**src/rtl/chdr_deframer_pkg.sv**
```systemverilog
// Shared constants, header layout and FSM state type for the CHDR data deframer.
// Also holds the packed header view used by the header decoder.
package chdr_deframer_pkg;

  localparam logic [2:0] PKT_TYPE_DATA    = 3'd6;
  localparam logic [2:0] PKT_TYPE_DATA_TS = 3'd7;

  localparam int HDR_EOB_BIT    = 57;
  localparam int HDR_TYPE_LSB   = 53;
  localparam int HDR_NMDATA_LSB = 48;
  localparam int HDR_SEQ_LSB    = 32;
  localparam int HDR_LEN_LSB    = 16;

  typedef enum logic [2:0] {
    ST_HDR     = 3'd0,
    ST_TS      = 3'd1,
    ST_MDATA   = 3'd2,
    ST_PYLD_LO = 3'd3,
    ST_PYLD_HI = 3'd4,
    ST_DROP    = 3'd5
  } state_t;

  typedef struct packed {
    logic        eob;
    logic [2:0]  pkt_type;
    logic [4:0]  num_mdata;
    logic [15:0] seqnum;
    logic [15:0] length;
  } chdr_hdr_t;

endpackage

```
**src/rtl/chdr_hdr_decode.sv**
```systemverilog
// Combinational CHDR header unpack with payload byte count P and item count N.
// P = Length - 8 - 8*has_ts - 8*NumMData; N = P >> 2.
module chdr_hdr_decode
  import chdr_deframer_pkg::*;
(
  input  logic [63:0] hdr_i,
  output logic        eob_o,
  output logic [15:0] seqnum_o,
  output logic [4:0]  num_mdata_o,
  output logic        has_ts_o,
  output logic        type_ok_o,
  output logic        p_neg_o,
  output logic        p_resid_o,
  output logic        n_zero_o,
  output logic [13:0] n_items_o
);

  chdr_hdr_t          hdr;
  logic signed [17:0] p_bytes;
  logic               unused_bits;

  assign hdr.eob       = hdr_i[HDR_EOB_BIT];
  assign hdr.pkt_type  = hdr_i[HDR_TYPE_LSB +: 3];
  assign hdr.num_mdata = hdr_i[HDR_NMDATA_LSB +: 5];
  assign hdr.seqnum    = hdr_i[HDR_SEQ_LSB +: 16];
  assign hdr.length    = hdr_i[HDR_LEN_LSB +: 16];

  assign eob_o       = hdr.eob;
  assign seqnum_o    = hdr.seqnum;
  assign num_mdata_o = hdr.num_mdata;
  assign has_ts_o    = (hdr.pkt_type == PKT_TYPE_DATA_TS);
  assign type_ok_o   = (hdr.pkt_type == PKT_TYPE_DATA) || has_ts_o;

  // 18-bit signed math so that short Length values go negative instead of wrapping
  always_comb begin
    p_bytes = $signed({2'b00, hdr.length}) - 18'sd8
            - (has_ts_o ? 18'sd8 : 18'sd0)
            - $signed({10'd0, hdr.num_mdata, 3'b000});
  end

  assign p_neg_o   = p_bytes[17];
  assign p_resid_o = !p_neg_o && (p_bytes[1:0] != 2'b00);
  assign n_items_o = p_neg_o ? 14'd0 : p_bytes[15:2];
  assign n_zero_o  = (n_items_o == 14'd0);

  assign unused_bits = ^{hdr_i[63:58], hdr_i[56], hdr_i[15:0], p_bytes[16]};

endmodule

```
**src/rtl/chdr_data_deframer.sv**
```systemverilog
// CHDR (64-bit) to 32-bit item deframer with per-packet sideband registers.
// Define CHDR_DEFRAMER_ERR_CNT_EN to build the drop / length-error counters.
//
// Handshake: a transfer happens on any edge where tvalid && tready; tvalid never
// depends on tready, and data/last are held while tvalid && !tready. The item
// path is combinational: m_item_tvalid follows s_chdr_tvalid in the payload states.
module chdr_data_deframer
  import chdr_deframer_pkg::*;
#(
  parameter int CHDR_W = 64,
  parameter int ITEM_W = 32,
  parameter int MTU    = 10
) (
  input  logic              rfnoc_chdr_clk,
  input  logic              rfnoc_chdr_rst,
  input  logic [CHDR_W-1:0] s_chdr_tdata,
  input  logic              s_chdr_tlast,
  input  logic              s_chdr_tvalid,
  output logic              s_chdr_tready,
  output logic [ITEM_W-1:0] m_item_tdata,
  output logic              m_item_tlast,
  output logic              m_item_tvalid,
  input  logic              m_item_tready,
  output logic              m_pkt_eob,
  output logic              m_pkt_has_ts,
  output logic [63:0]       m_pkt_ts,
  output logic [15:0]       m_pkt_seqnum,
  output logic [15:0]       cnt_drop,
  output logic [15:0]       cnt_len_err,
  output state_t            dbg_state
);

  localparam int CW = MTU + 1;

  if (CHDR_W != 64) begin : g_bad_chdr_w
    $error("chdr_data_deframer: only CHDR_W = 64 is supported");
  end
  if (ITEM_W != 32) begin : g_bad_item_w
    $error("chdr_data_deframer: only ITEM_W = 32 is supported");
  end

  state_t          state_q;
  logic [CW-1:0]   items_left_q;
  logic [4:0]      mdata_left_q;
  logic            drop_err_q;
  logic            eob_q;
  logic            has_ts_q;
  logic [63:0]     ts_q;
  logic [15:0]     seqnum_q;

  logic            dec_eob;
  logic [15:0]     dec_seqnum;
  logic [4:0]      dec_num_mdata;
  logic            dec_has_ts;
  logic            dec_type_ok;
  logic            dec_p_neg;
  logic            dec_p_resid;
  logic            dec_n_zero;
  logic [13:0]     dec_n_items;

  logic            s_acc;
  logic            item_acc;
  logic            last_item;
  logic            drop_inc;
  logic            len_err_inc;

  chdr_hdr_decode u_hdr_decode (
    .hdr_i       (s_chdr_tdata[63:0]),
    .eob_o       (dec_eob),
    .seqnum_o    (dec_seqnum),
    .num_mdata_o (dec_num_mdata),
    .has_ts_o    (dec_has_ts),
    .type_ok_o   (dec_type_ok),
    .p_neg_o     (dec_p_neg),
    .p_resid_o   (dec_p_resid),
    .n_zero_o    (dec_n_zero),
    .n_items_o   (dec_n_items)
  );

  assign last_item = (items_left_q == CW'(1));

  always_comb begin
    s_chdr_tready = 1'b0;
    m_item_tvalid = 1'b0;
    m_item_tdata  = '0;
    m_item_tlast  = 1'b0;
    if (!rfnoc_chdr_rst) begin
      case (state_q)
        // The word is only consumed on its LO item when that item ends the packet
        ST_PYLD_LO: begin
          s_chdr_tready = m_item_tready && last_item;
          m_item_tvalid = s_chdr_tvalid;
          m_item_tdata  = s_chdr_tdata[31:0];
          m_item_tlast  = last_item;
        end
        ST_PYLD_HI: begin
          s_chdr_tready = m_item_tready;
          m_item_tvalid = s_chdr_tvalid;
          m_item_tdata  = s_chdr_tdata[63:32];
          m_item_tlast  = last_item || s_chdr_tlast;
        end
        default: s_chdr_tready = 1'b1;
      endcase
    end
  end

  assign s_acc    = s_chdr_tvalid && s_chdr_tready;
  assign item_acc = m_item_tvalid && m_item_tready;

  always_comb begin
    drop_inc    = 1'b0;
    len_err_inc = 1'b0;
    case (state_q)
      ST_HDR: begin
        drop_inc    = s_acc && !dec_type_ok;
        len_err_inc = s_acc && dec_type_ok &&
                      (dec_p_neg || dec_p_resid || (s_chdr_tlast && !dec_n_zero));
      end
      ST_TS, ST_MDATA: len_err_inc = s_acc && s_chdr_tlast;
      ST_PYLD_HI:      len_err_inc = s_acc && s_chdr_tlast && !last_item;
      ST_DROP:         len_err_inc = s_acc && drop_err_q;
      default: ;
    endcase
  end

  always_ff @(posedge rfnoc_chdr_clk) begin
    if (rfnoc_chdr_rst) begin
      state_q      <= ST_HDR;
      items_left_q <= '0;
      mdata_left_q <= '0;
      drop_err_q   <= 1'b0;
      eob_q        <= 1'b0;
      has_ts_q     <= 1'b0;
      ts_q         <= '0;
      seqnum_q     <= '0;
    end else begin
      case (state_q)
        ST_HDR: if (s_acc) begin
          eob_q        <= dec_eob;
          has_ts_q     <= dec_has_ts;
          ts_q         <= '0;
          seqnum_q     <= dec_seqnum;
          items_left_q <= CW'(dec_n_items);
          mdata_left_q <= dec_num_mdata;
          drop_err_q   <= 1'b0;
          if (s_chdr_tlast)                                 state_q <= ST_HDR;
          else if (!dec_type_ok || dec_p_neg || dec_n_zero) state_q <= ST_DROP;
          else if (dec_has_ts)                              state_q <= ST_TS;
          else if (dec_num_mdata != 5'd0)                   state_q <= ST_MDATA;
          else                                              state_q <= ST_PYLD_LO;
        end
        ST_TS: if (s_acc) begin
          ts_q <= s_chdr_tdata[63:0];
          if (s_chdr_tlast)               state_q <= ST_HDR;
          else if (mdata_left_q != 5'd0)  state_q <= ST_MDATA;
          else                            state_q <= ST_PYLD_LO;
        end
        ST_MDATA: if (s_acc) begin
          mdata_left_q <= mdata_left_q - 5'd1;
          if (s_chdr_tlast)               state_q <= ST_HDR;
          else if (mdata_left_q == 5'd1)  state_q <= ST_PYLD_LO;
        end
        ST_PYLD_LO: if (item_acc) begin
          if (last_item) begin
            state_q    <= s_chdr_tlast ? ST_HDR : ST_DROP;
            drop_err_q <= !s_chdr_tlast;
          end else begin
            items_left_q <= items_left_q - CW'(1);
            state_q      <= ST_PYLD_HI;
          end
        end
        ST_PYLD_HI: if (item_acc) begin
          if (last_item) begin
            state_q    <= s_chdr_tlast ? ST_HDR : ST_DROP;
            drop_err_q <= !s_chdr_tlast;
          end else begin
            items_left_q <= items_left_q - CW'(1);
            state_q      <= s_chdr_tlast ? ST_HDR : ST_PYLD_LO;
          end
        end
        ST_DROP: if (s_acc) begin
          drop_err_q <= 1'b0;
          if (s_chdr_tlast) state_q <= ST_HDR;
        end
        default: state_q <= ST_HDR;
      endcase
    end
  end

  assign m_pkt_eob    = eob_q;
  assign m_pkt_has_ts = has_ts_q;
  assign m_pkt_ts     = ts_q;
  assign m_pkt_seqnum = seqnum_q;
  assign dbg_state    = state_q;

`ifdef CHDR_DEFRAMER_ERR_CNT_EN
  logic [15:0] cnt_drop_q;
  logic [15:0] cnt_len_err_q;

  always_ff @(posedge rfnoc_chdr_clk) begin
    if (rfnoc_chdr_rst) begin
      cnt_drop_q    <= '0;
      cnt_len_err_q <= '0;
    end else begin
      if (drop_inc && (cnt_drop_q != 16'hFFFF))       cnt_drop_q    <= cnt_drop_q + 16'd1;
      if (len_err_inc && (cnt_len_err_q != 16'hFFFF)) cnt_len_err_q <= cnt_len_err_q + 16'd1;
    end
  end

  assign cnt_drop    = cnt_drop_q;
  assign cnt_len_err = cnt_len_err_q;
`else
  logic unused_cnt_inc;
  assign unused_cnt_inc = drop_inc | len_err_inc;
  assign cnt_drop       = '0;
  assign cnt_len_err    = '0;
`endif

endmodule

```
**config.mk**
```make
export PLATFORM = asap7
export DESIGN_NAME = chdr_data_deframer
export DESIGN_NICKNAME = d
export VERILOG_FILES = /design/src/rtl/chdr_deframer_pkg.sv /design/src/rtl/chdr_hdr_decode.sv /design/src/rtl/chdr_data_deframer.sv
export SDC_FILE = /design/constraint.sdc
export NUM_CORES = 1
export LEC_CHECK = 0
export ABC_AREA = 1
export BUFFER_PORTS_ARGS = -buffer_cell BUFx2_ASAP7_75t_R
export CAP_MARGIN = 10
export CORE_ASPECT_RATIO = 0.75
export CORE_UTILIZATION = 47
export CORNER = BC
export CTS_CLUSTER_DIAMETER = 30
export DETAILED_ROUTE_END_ITERATION = 16
export GPL_TIMING_DRIVEN = 1
export PLACE_DENSITY = 0.74
export SLEW_MARGIN = 20
export SYNTH_ARGS = -nofsm -noshare
export SYNTH_HDL_FRONTEND = slang
export SYNTH_SLANG_ARGS = --single-unit
```
**constraint.sdc**
```tcl
# times in ps, capacitances in fF
create_clock -name rfnoc_chdr_clk -period 353 [get_ports rfnoc_chdr_clk]
set_input_delay 52.95 -clock rfnoc_chdr_clk [delete_from_list [all_inputs] [get_ports rfnoc_chdr_clk]]
set_output_delay 52.95 -clock rfnoc_chdr_clk [all_outputs]
set_load 1 [all_outputs]
```
# After elaboration in Yosys (flattened, before gate mapping)
# Cells that the tools add are included.
# word_totals
reg_bits	101
output_inout_bits	152
word_cells	92
# classes
n_addsub	5
eq_ne	19
mux	40
reduce_logical	21
# op_table
op	count
64-bit 2-to-1 mux	2
64-bit case mux with 2 select lines	1
32-bit case mux with 2 select lines	1
3-bit 2-to-1 mux	14
11-bit 2-to-1 mux	3
32-bit 2-to-1 mux	1
11-bit case mux with 2 select lines	1
3-bit case mux with 6 select lines	1
18-bit subtractor	1
18-bit by 9-bit subtractor with 18-bit output	1
16-bit by 4-bit subtractor with 17-bit output, second input constant	1
2-bit != test, second input constant	8
14-bit logical NOT	1
14-bit 2-to-1 mux	1
3-bit equality test, second input constant	4
11-bit by 1-bit equality test with 1-bit output, second input constant	1
11-bit by 1-bit subtractor with 11-bit output, second input constant	1
5-bit 2-to-1 mux	2
5-bit case mux with 2 select lines	1
5-bit nonzero test	2
8-bit AND reduction	1
3-bit by 2-bit equality test with 1-bit output, second input constant	2
1-bit 2-to-1 mux	6
2-bit 2-to-1 mux	3
other kinds (16)	25

# Longest topological paths before layout
# Gate-level depths: netlist of the first run.
# depth
word_depth	11
mapped_depth	19
depth_no_buf	18

# Cells and area by module
# A second synthesis of the first run with hierarchy kept.
# hier_totals
cells_unflattened	962
area_unflattened_um2	118.113
# by_module_without_submodules
module	n_inst	cells_each	area_each_um2	seq_area_each_um2
chdr_data_deframer	1	798	100.500	29.452
chdr_hdr_decode	1	164	17.613	0.000

# Least setup slack after synthesis of the first run
# No wires, ideal clock.
# synth_path
path_type	input to register
startpoint	input port s_chdr_tdata[21]
endpoint	register state_q[1] (netlist: dbg_state[1])
setup_ps	10.9
t_arrival_ps	320.9
required_time_ps	342.1
slack_ps	21.2
path_stages	18
path_cell_list	BUFx3 -> NOR2x2 -> AND2x2 -> NOR2x2 -> NAND2x2 -> OAI21x1 -> NAND2x2 -> NOR2x2 -> INVx2 -> OAI21x1 -> OAI21x1 -> NOR2x1 -> NOR2x1 -> NAND2x1 -> OAI21x1 -> OAI21x1 -> NAND2x1 -> AOI21x1
# synth_via
elab_chain_cells	10
elab_cells_between_ends	11
cone_classes	add/sub: 3; mux: 5; reduce/logical: 3
# synth_lines
item	line_no	rtl
from (decl)	chdr_data_deframer.sv:16	input logic [CHDR_W-1:0] s_chdr_tdata,
16-bit by 4-bit subtractor with 17-bit output (*)	chdr_hdr_decode.sv:36	p_bytes = $signed({2'b00, hdr.length}) - 18'sd8
18-bit subtractor (*)	chdr_hdr_decode.sv:37	- (has_ts_o ? 18'sd8 : 18'sd0)
18-bit by 9-bit subtractor with 18-bit output (*)	chdr_hdr_decode.sv:38	- $signed({10'd0, hdr.num_mdata, 3'b000});
14-bit 2-to-1 mux	chdr_hdr_decode.sv:43	assign n_items_o = p_neg_o ? 14'd0 : p_bytes[15:2];
14-bit logical NOT	chdr_hdr_decode.sv:44	assign n_zero_o = (n_items_o == 14'd0);
1-bit logical OR (*)	chdr_data_deframer.sv:147	else if (!dec_type_ok || dec_p_neg || dec_n_zero) state_q <= ST_DROP;
3-bit 2-to-1 mux (*)	chdr_data_deframer.sv:147	
3-bit 2-to-1 mux (*)	chdr_data_deframer.sv:146	if (s_chdr_tlast) state_q <= ST_HDR;
3-bit 2-to-1 mux (*)	chdr_data_deframer.sv:138	ST_HDR: if (s_acc) begin
3-bit case mux with 6 select lines (*)	chdr_data_deframer.sv:137	case (state_q)
to (signal assigned)	chdr_data_deframer.sv:165	state_q <= s_chdr_tlast ? ST_HDR : ST_DROP;
to (signal assigned)	chdr_data_deframer.sv:174	state_q <= s_chdr_tlast ? ST_HDR : ST_DROP;
to (signal assigned)	chdr_data_deframer.sv:178	state_q <= s_chdr_tlast ? ST_HDR : ST_PYLD_LO;
to (decl)	chdr_data_deframer.sv:42	state_t state_q;
# Mark *: on every way between the ends. The rest lies on a longest branch, timed or not. The select of a mux whose other input is x is not followed.
# A chain may end at the register's enable or synchronous reset.

# Final worst setup path of the first run
# layout_path
startpoint	register state_q[0] (netlist: dbg_state[0])
endpoint	register items_left_q[4]
# layout_via
elab_chain_cells	7
elab_cells_between_ends	16
cone_classes	eq/ne: 5; mux: 5; reduce/logical: 6
# layout_lines
item	line_no	rtl
3-bit equality test or 3-bit by 2-bit equality test with 1-bit output (tied branches)	chdr_data_deframer.sv:88, chdr_data_deframer.sv:137	
2-bit OR reduction (no line)	--	
1-bit 2-to-1 mux	chdr_data_deframer.sv:88	case (state_q)
1-bit 2-to-1 mux	chdr_data_deframer.sv:87	if (!rfnoc_chdr_rst) begin
1-bit logical AND	chdr_data_deframer.sv:108	assign item_acc = m_item_tvalid && m_item_tready;
2-bit by 1-bit != test with 1-bit output (no line)	--	
4-bit AND reduction (no line)	--	
to (signal assigned)	chdr_data_deframer.sv:143	items_left_q <= CW'(dec_n_items);
to (signal assigned)	chdr_data_deframer.sv:168	items_left_q <= items_left_q - CW'(1);
to (signal assigned)	chdr_data_deframer.sv:177	items_left_q <= items_left_q - CW'(1);
to (decl)	chdr_data_deframer.sv:43	logic [CW-1:0] items_left_q;
# Parallel ways exist; a longest one is shown, timed or not.

==> run summary, run 1 <==
clock buffer depth = 2
RSZ-0062 raised after global routing = false
final hold vios = 0
M4 Wirelength = 343 microns
skew final = 3.94 ps
number of max-cap violations = 0
area share of the largest cell type after synthesis = 0.306
post-synthesis adder-cell area fraction = 0.00424
vias post-DR = 7757
clock-pin slew on the worst setup and hold paths = 25 ps
commonest cells after routing, fill and taps aside = BUFx2, INVx1, AND2x2
clock latency on the worst-skew pair = 52 ps
status = completed
core box area = 200 sq um
CP cell instances = INVx1 > AND3x1 > NOR2x1 > AO21x1 > AND2x2 > NAND2x1 > AND2x2 > INVx1 > OA21x2 > AOI221x1
Crit path max-delay family = simple AND/OR/NAND/NOR gates
P per Cell Area = 14700 nW/um^2
IO Pins = 221
total clock sinks = 101
Seq/Total Area, Yosys = 0.306
max frequency = 3080 MHz
worst hold path cell count = 2
share of layout cells above drive strength 1 = 0.422
syn avg cell area = 0.117 sq um
routability cong. = 0.591
pin count of the biggest net entering global routing = 96
number of fill cells in the layout = 1096
Worst Setup Start Kind = flip-flop
xor and xnor fraction of the mapped netlist area = 0.0300
max incr delay on CP = 72 ps
Post-Syn Area = 96.2 sq um
largest cells by area after synthesis = DFFHQNx1, AND2x2, AO22x1, BUFx2, INVx1
Initial Util = 0.481
Ys Warns = 1
vias in the first global route = 6959
row cnt = 45
Netlist cell types = 33
post-DP HPWL = 1770 microns
post-synthesis simple-gate area fraction = 0.262
Hold EP = mdata_left_q[2]
WP buf/inv = 2
cts bufs inserted = 9
wire per inst = 2.20 microns
WP data required = 392 ps
Final Power = 0.00165 W
wl on M2 = 930 microns
critical path fanouts, max = 12
reg2reg start = dbg_state[0]
Total Routing Usage GR = 0.107
fin crit period = 325 ps
Hold Path Class = in -> reg
antenna-violating nets left = 0
Arr. time, crit path = 363 ps
Compound-Gate Fraction of Synth Area = 0.274
Avg Vias per Cell = 7.14
die width = 18.5 microns
peak supply drop = 5.46 mV
hold_buf cts = 0
leading area contributor after synthesis = DFFHQNx1
# port buffers = 188
placed cell area = 109 sq um
r2r setup slk = 28 ps
worst-margin pin slew = 177 ps
setup bufs post-CTS = 0
Slew Limit Fails = 0
Worst path slowest cell = DFFHQNx1
Leakage = 71.0 nW
Antenna diodes = 0
Syn-to-layout area delta = 16.9%
H-tree depth = 3
die area = 266 sq um
Max transition margin = 0.446
Detailed Route Iter0 Violations = 185
TritonCTS clock tree = built
worst r2r path cells = 10
Crit Reg-Reg Endpoint = items_left_q[4]
DRC = 0
first-pass GRT wire length = 3660 microns
Root Buffer = BUFx4
Routed WL = 2390 microns
M3 wire length = 989 microns
kind of critical path = reg -> reg
Final Cycle Share = 0.919
type of destination of the critical path = flip-flop
post-route cell area = 112 sq um
largest family of logic cells by synthesized area = compound AO/OA/AOI/OAI gates
Final Setup Violations = 0
nets@finish = 1062
most common cell after layout, fill and taps aside = BUFx2
Worst Hold Launch = rfnoc_chdr_rst
Layout Utilization = 0.562
Synth Register Bits = 101
grt ovf = 0
Die Y = 14.4 microns
WP depth = 10
first-pass detailed-route iteration total = 4
Post-Synthesis Cells = 825
## cells in the mapped netlist, drive strengths merged
master / number
INV: 130
AND2: 115
DFFHQN: 101
BUF: 81
NAND2: 65
AO22: 63
NOR2: 39
AO32: 35
AND3: 26
AO21: 26
OA211: 26
AOI21: 24
OAI21: 24
OA21: 21
XOR2: 11
NAND3: 8
XNOR2: 7
NOR3: 6
AND4: 4
AOI221: 3
FA: 2
OR2: 2
OR4: 2
AOI211: 1
AOI22: 1
OR5: 1
TIELO: 1
## per-stage QoR
| stage | TNS [ps] | hold slack (ps) | worst slack, ps | cells |
|---|---|---|---|---|
| global route | 0 | 16.0 | 18.3 | 1086 |
| global placement | 0 | 48.8 | 2.22 | 1070 |
| floorplan | 0 | 47.0 | 21.2 | 856 |
| finish | 0 | 18.8 | 28.5 | 1086 |
| detailed placement | -5.23 | 49.1 | -5.23 | 1070 |
| CTS | 0 | 18.0 | 13.2 | 1086 |
## kinds of logic after synthesis
group / Yosys count
compound gates: 224
xor+xnor: 18
fa+ha+maj: 2
buf+inv: 211
flops: 101
other cells: 1
simple gates: 268
## power breakdown
group | total, W | switching, W | leakage [nW] | internal, W
clock network | 0.000299 | 0.000176 | 1.79 | 0.000123
logic | 0.000760 | 0.000394 | 52.6 | 0.000367
registers | 0.000588 | 0.0000562 | 16.6 | 0.000532
## per-layer routing
layer  up-vias  global-route usage
M1        3009                   -
M2        4025               0.261
M3         576               0.179
M4         145              0.0536
M5           2              0.0329
M6           0                   0
M7           -                   0
## final cells by class
cell class                 instances  area, sq um  area share
clock buffer                      11         1.47      0.0131
clock inverter                     5         1.46      0.0130
inverter                         130         5.77      0.0514
multi-input combinational        512         54.9       0.489
sequential                       101         29.5       0.262
tap                               90         2.62      0.0233
tie                               32         1.40      0.0125
timing repair buffer             205         15.3       0.136
## registers in the layout, indices dropped and copies added (netlist names)
signal	count
items_left_q	11
mdata_left_q	5
m_pkt_eob	1
m_pkt_ts	64
m_pkt_has_ts	1
dbg_state	3
m_pkt_seqnum	16
## how the worst max path moves through the flow
stage                       to        startpoint  slack, ps
6_report       items_left_q[4]      dbg_state[0]         28
5_1_grt        items_left_q[4]      dbg_state[0]         18
4_1_cts        m_item_tdata[1]      dbg_state[0]         13
3_5_place_dp      dbg_state[1]  s_chdr_tdata[19]         -5
3_3_place_gp      dbg_state[1]  s_chdr_tdata[19]          2
2_1_floorplan     dbg_state[1]  s_chdr_tdata[21]         21
## worst register-to-register path: cells and delay by family (launching register included)
kind,cells,stage delay (ps)
DFF,1,72
AOI/OAI and AO/OA,3,59
and+or+nand+nor,5,103
buffers and inverters,2,79
## timing repair
| action | CTS | global route |
|---|---|---|
| hold endpoints to repair | 0 | 0 |
| endpoints found under the setup margin | 0 | 24 |
| gates resized for setup | 0 | 1 |
Power figures use the tool's default switching activity.
==> run 2: changes to the inputs <==
PLACE_DENSITY = 0.85   (was 0.74)
RECOVER_POWER = 50   (was default)
==> run 2 against run 1 <==
Die area is the same. Clock skew grew 0.55 ps. Cell count shrank 0.18%. Design area shrank 0.21%. Non-clock buffer count shrank 2. Flip-flop and latch count is the same. Register-to-register slack gained 8 ps. Worst hold slack is essentially flat. Via count grew 0.62%. First-iteration DRC count grew 15%.
==> run summary, run 2 (synthesis results as in run 1) <==
flip-flop count of the largest register after layout = 64
number of fill cells in the layout = 1064
commonest cells after routing, fill and taps aside = BUFx2, INVx1, AND2x2
Combinational Power Share = 0.454
# port buffers = 188
Routed WL = 2340 microns
share of power burned in registers = 0.349
first-pass detailed-route iteration total = 4
Layout Utilization = 0.561
type of destination of the critical path = output pin
Top Usage Layer GRT = M2
fin cells = 1084
status = completed
peak supply drop = 6.38 mV
dpl ws = -0.666 ps
Final Setup Violations = 0
critical path fanouts, max = 32
number of max-cap violations = 0
DP Cell Count = 1068
share of layout cells above drive strength 1 = 0.418
Worst path slowest cell = NOR2x1
WP data required = 300 ps
grt ovf = 0
CP cell instances = INVx1 > NOR2x1 > AO32x1 > AND2x2 > BUFx2
clock buffer depth = 2
Antenna diodes = 0
kind of critical path = reg -> out
max incr delay on CP = 69 ps
Syn-to-layout area delta = 16.6%
die width = 18.5 microns
die area = 266 sq um
Leakage = 71.0 nW
grt M2 use = 0.258
Initial Util = 0.481
M3 wire length = 1010 microns
Slew Limit Fails = 0
Total Routing Usage GR = 0.104
Detailed Route Iter0 Violations = 212
core box area = 200 sq um
worst setup margin = 11.3 ps
Max transition margin = 0.133
post-DP HPWL = 1760 microns
total clock sinks = 101
pin count of the biggest net entering global routing = 127
hold_buf cts = 0
final hold vios = 0
cts bufs inserted = 9
TritonCTS clock tree = built
switching pwr = 0.000620 W
Die Y = 14.4 microns
IO Pins = 221
most common cell after layout, fill and taps aside = BUFx2
Switching Fraction = 0.371
GR Util M3 = 0.182
setup bufs post-CTS = 0
DRC = 0
nets@finish = 1060
GR Layer Usage M4 = 0.0434
placed cell area = 109 sq um
Worst Setup Start Kind = flip-flop
wire per inst = 2.16 microns
WP buf/inv = 2
routability cong. = 0.588
Worst Hold Launch = rfnoc_chdr_rst
M4 Wirelength = 338 microns
max frequency = 2930 MHz
RSZ-0062 raised after global routing = false
Critical Path Start = dbg_state[2]
worst-margin pin slew = 278 ps
skew final = 4.49 ps
antenna-violating nets left = 0
Crit path max-delay family = simple AND/OR/NAND/NOR gates
H-tree depth = 3
clock latency on the worst-skew pair = 52 ps
Hold Path Class = in -> reg
first-pass GRT wire length = 3630 microns
post-CTS resize count = 0
clock-pin slew on the worst setup and hold paths = 26 ps
Arr. time, crit path = 289 ps
Int Power = 0.00105 W
Final Cycle Share = 0.968
Root Buffer = BUFx4
wl on M2 = 887 microns
reg2reg start = dbg_state[2]
post-route cell area = 112 sq um
fin crit period = 342 ps
P per Cell Area = 14900 nW/um^2
Avg Vias per Cell = 7.20
vias post-DR = 7805
vias in the first global route = 7040
Clk pwr share = 0.197
row cnt = 45
[run 2: worst paths after layout]
path                 endpoint  slack, ps  cells past startpoint
max          m_item_tdata[22]         11                      5
min           mdata_left_q[2]         19                      2
max reg2reg      m_pkt_ts[55]         37                      9
min reg2reg   items_left_q[9]         50                      2
[run 2: routing by layer]
layer | share of wire | up-vias
M1 | - | 3004
M2 | 0.38 | 4022
M3 | 0.43 | 641
M4 | 0.14 | 138
M5 | 0.046 | 0
M6 | 0 | 0
M7 | 0 | -
[run 2: power groups by stage]
stage | Combinational, W | Clock, W | Sequential [W]
floorplan | 0.000638 | 0 | 0.000591
global placement | 0.000749 | 0 | 0.000600
detailed placement | 0.000752 | 0 | 0.000600
CTS | 0.000755 | 0.000330 | 0.000582
global route | 0.000791 | 0.000342 | 0.000586
finish | 0.000759 | 0.000329 | 0.000582
[run 2: cell type report]
type,instances,area (sq um),area share
clock buffers,11,1.79,0.0160
multi-input cells,512,54.7,0.488
inverters,130,5.77,0.0515
flip-flops and latches,101,29.5,0.263
repair buffers,203,15.2,0.135
clock inverters,5,1.22,0.0109
tie cells,32,1.40,0.0125
well taps,90,2.62,0.0234
[run 2: through the flow]
step                      hold WS [ps]  setup TNS [ps]  total power (W)
after floorplan                   47.0               0          0.00123
after global placement            48.6               0          0.00135
after detailed placement          48.8          -0.666          0.00135
after CTS                         17.9               0          0.00167
after global routing              17.2               0          0.00172
final                             18.9               0          0.00167
[run 2: worst reg2reg max path, stage delays in order (launching register included)]
cell and delay (ps):
DFFHQNx1 56, INVx1 27, AND3x1 32, NOR2x1 14
AO21x1 23, AND2x2 21, NAND2x1 12, BUFx3 31
AO22x1 76, AND2x2 15
==> run 3: changes to the inputs <==
CAP_MARGIN = 20   (was 10)
CORE_UTILIZATION = 35   (was 47)
PLACE_DENSITY = 0.7   (was 0.85)
==> run 3 against run 2 <==
Sequential power hardly changed. Maximum frequency is 1.2% higher. Global-route usage is 1.9 points lower. Register-to-register slack worse by 6 ps. Combinational power is 0.5% higher. Setup slack better by 3.9 ps. Utilization is 14 points lower. Largest power group unchanged.
==> run summary, run 3 (synthesis results as in run 1) <==
number of max-cap violations = 0
TritonCTS clock tree = built
Worst Setup Start Kind = flip-flop
die area = 346 sq um
number of fill cells in the layout = 1394
flip-flop count of the largest register after layout = 64
hold_buf cts = 0
Final Setup Violations = 0
Crit Reg-Reg Endpoint = m_pkt_ts[32]
P per Cell Area = 14600 nW/um^2
vias in the first global route = 6990
Final Power = 0.00163 W
first-pass GRT wire length = 3720 microns
Antenna diodes = 0
Die Y = 16.4 microns
worst hold path cell count = 2
type of destination of the critical path = output pin
max frequency = 2960 MHz
clock latency on the worst-skew pair = 54 ps
fin crit period = 338 ps
reg2reg start = dbg_state[2]
pin count of the biggest net entering global routing = 79
Avg Vias per Cell = 7.12
share of layout cells above drive strength 1 = 0.420
# port buffers = 188
clock buffer depth = 2
row cnt = 52
Max transition margin = 0.550
core box area = 268 sq um
Initial Util = 0.359
nets@finish = 1062
worst r2r path cells = 10
worst-margin pin slew = 144 ps
vias post-DR = 7828
Total Routing Usage GR = 0.0845
Root Buffer = BUFx4
Hold Path Class = in -> reg
Routed WL = 2490 microns
r2r setup slk = 31 ps
Total Negative Setup Slacks = 0 ps
routability cong. = 0.586
skew final = 6.23 ps
post-DP HPWL = 1870 microns
RSZ-0062 raised after global routing = false
Arr. time, crit path = 285 ps
H-tree depth = 3
wire per inst = 2.26 microns
clock-pin slew on the worst setup and hold paths = 27 ps
most common cell after layout, fill and taps aside = BUFx2
cts bufs inserted = 9
setup bufs post-CTS = 0
total clock sinks = 101
critical path fanouts, max = 17
die width = 21.1 microns
final hold vios = 0
grt ovf = 0
first-pass detailed-route iteration total = 4
Hold EP = mdata_left_q[2]
DRC = 0
WP data required = 300 ps
Detailed Route Iter0 Violations = 156
status = completed
Leakage = 70.6 nW
Worst Hold Launch = rfnoc_chdr_rst
kind of critical path = reg -> out
peak supply drop = 3.77 mV
Final Cycle Share = 0.957
Syn-to-layout area delta = 16.5%
commonest cells after routing, fill and taps aside = BUFx2, INVx1, AND2x2
post-CTS resize count = 0
antenna-violating nets left = 0
IO Pins = 221
Slew Limit Fails = 0
==> run 3: power by group <==
part	leakage (nW)	switching, W	total, W	internal (W)
Clock	1.65	0.000172	0.000286	0.000114
Sequential	16.6	0.0000526	0.000584	0.000532
Combinational	52.4	0.000394	0.000763	0.000369
Total	70.6	0.000618	0.00163	0.00101
==> run 3: through the flow <==
stage,cell area [sq um],util,hold slack [ps],worst slack [ps],instances
after floorplan,97.5,-,47.0,21.2,856
after global placement,110,0.411,49.3,7.19,1084
after detailed placement,110,0.411,50.3,1.51,1084
after CTS,112,0.419,18.6,19.2,1100
after global routing,112,0.419,16.9,4.83,1100
final,112,0.419,20.3,15.2,1100
==> run 3: worst max-delay path by stage <==
stage                startpoint               end  depth (start not counted)
2_1_floorplan  s_chdr_tdata[21]      dbg_state[1]                         18
3_3_place_gp   s_chdr_tdata[19]      dbg_state[1]                         17
3_5_place_dp   s_chdr_tdata[19]      dbg_state[1]                         17
4_1_cts            dbg_state[2]  m_item_tdata[13]                          6
5_1_grt            dbg_state[2]  m_item_tdata[13]                          6
6_report           dbg_state[2]  m_item_tdata[13]                          6
==> run 3: layout make-up <==
| type | instances | area, sq um | share of cell area |
|---|---|---|---|
| timing repair buffer | 205 | 15.3 | 0.137 |
| clock buffer | 10 | 1.36 | 0.0121 |
| tap | 104 | 3.03 | 0.0271 |
| sequential | 101 | 29.5 | 0.263 |
| clock inverter | 6 | 0.846 | 0.00755 |
| inverter | 130 | 5.74 | 0.0513 |
| tie | 32 | 1.40 | 0.0125 |
| multi-input combinational | 512 | 54.9 | 0.490 |
==> run 3: critical path, cell delays in order, from the launching register on <==
cell      delay (ps)
DFFHQNx1          56
INVx1             27
NOR2x1            46
BUFx3             36
AO32x1            27
AND2x2            15
BUFx2             14
==> run 3: layer usage <==
metal,routed length [microns],vias up,GRT usage
M7,0,-,0
M6,0,2,0
M5,156,4,0.0297
M4,292,146,0.0388
M3,1010,538,0.141
M2,1030,4130,0.207
M1,-,3008,-
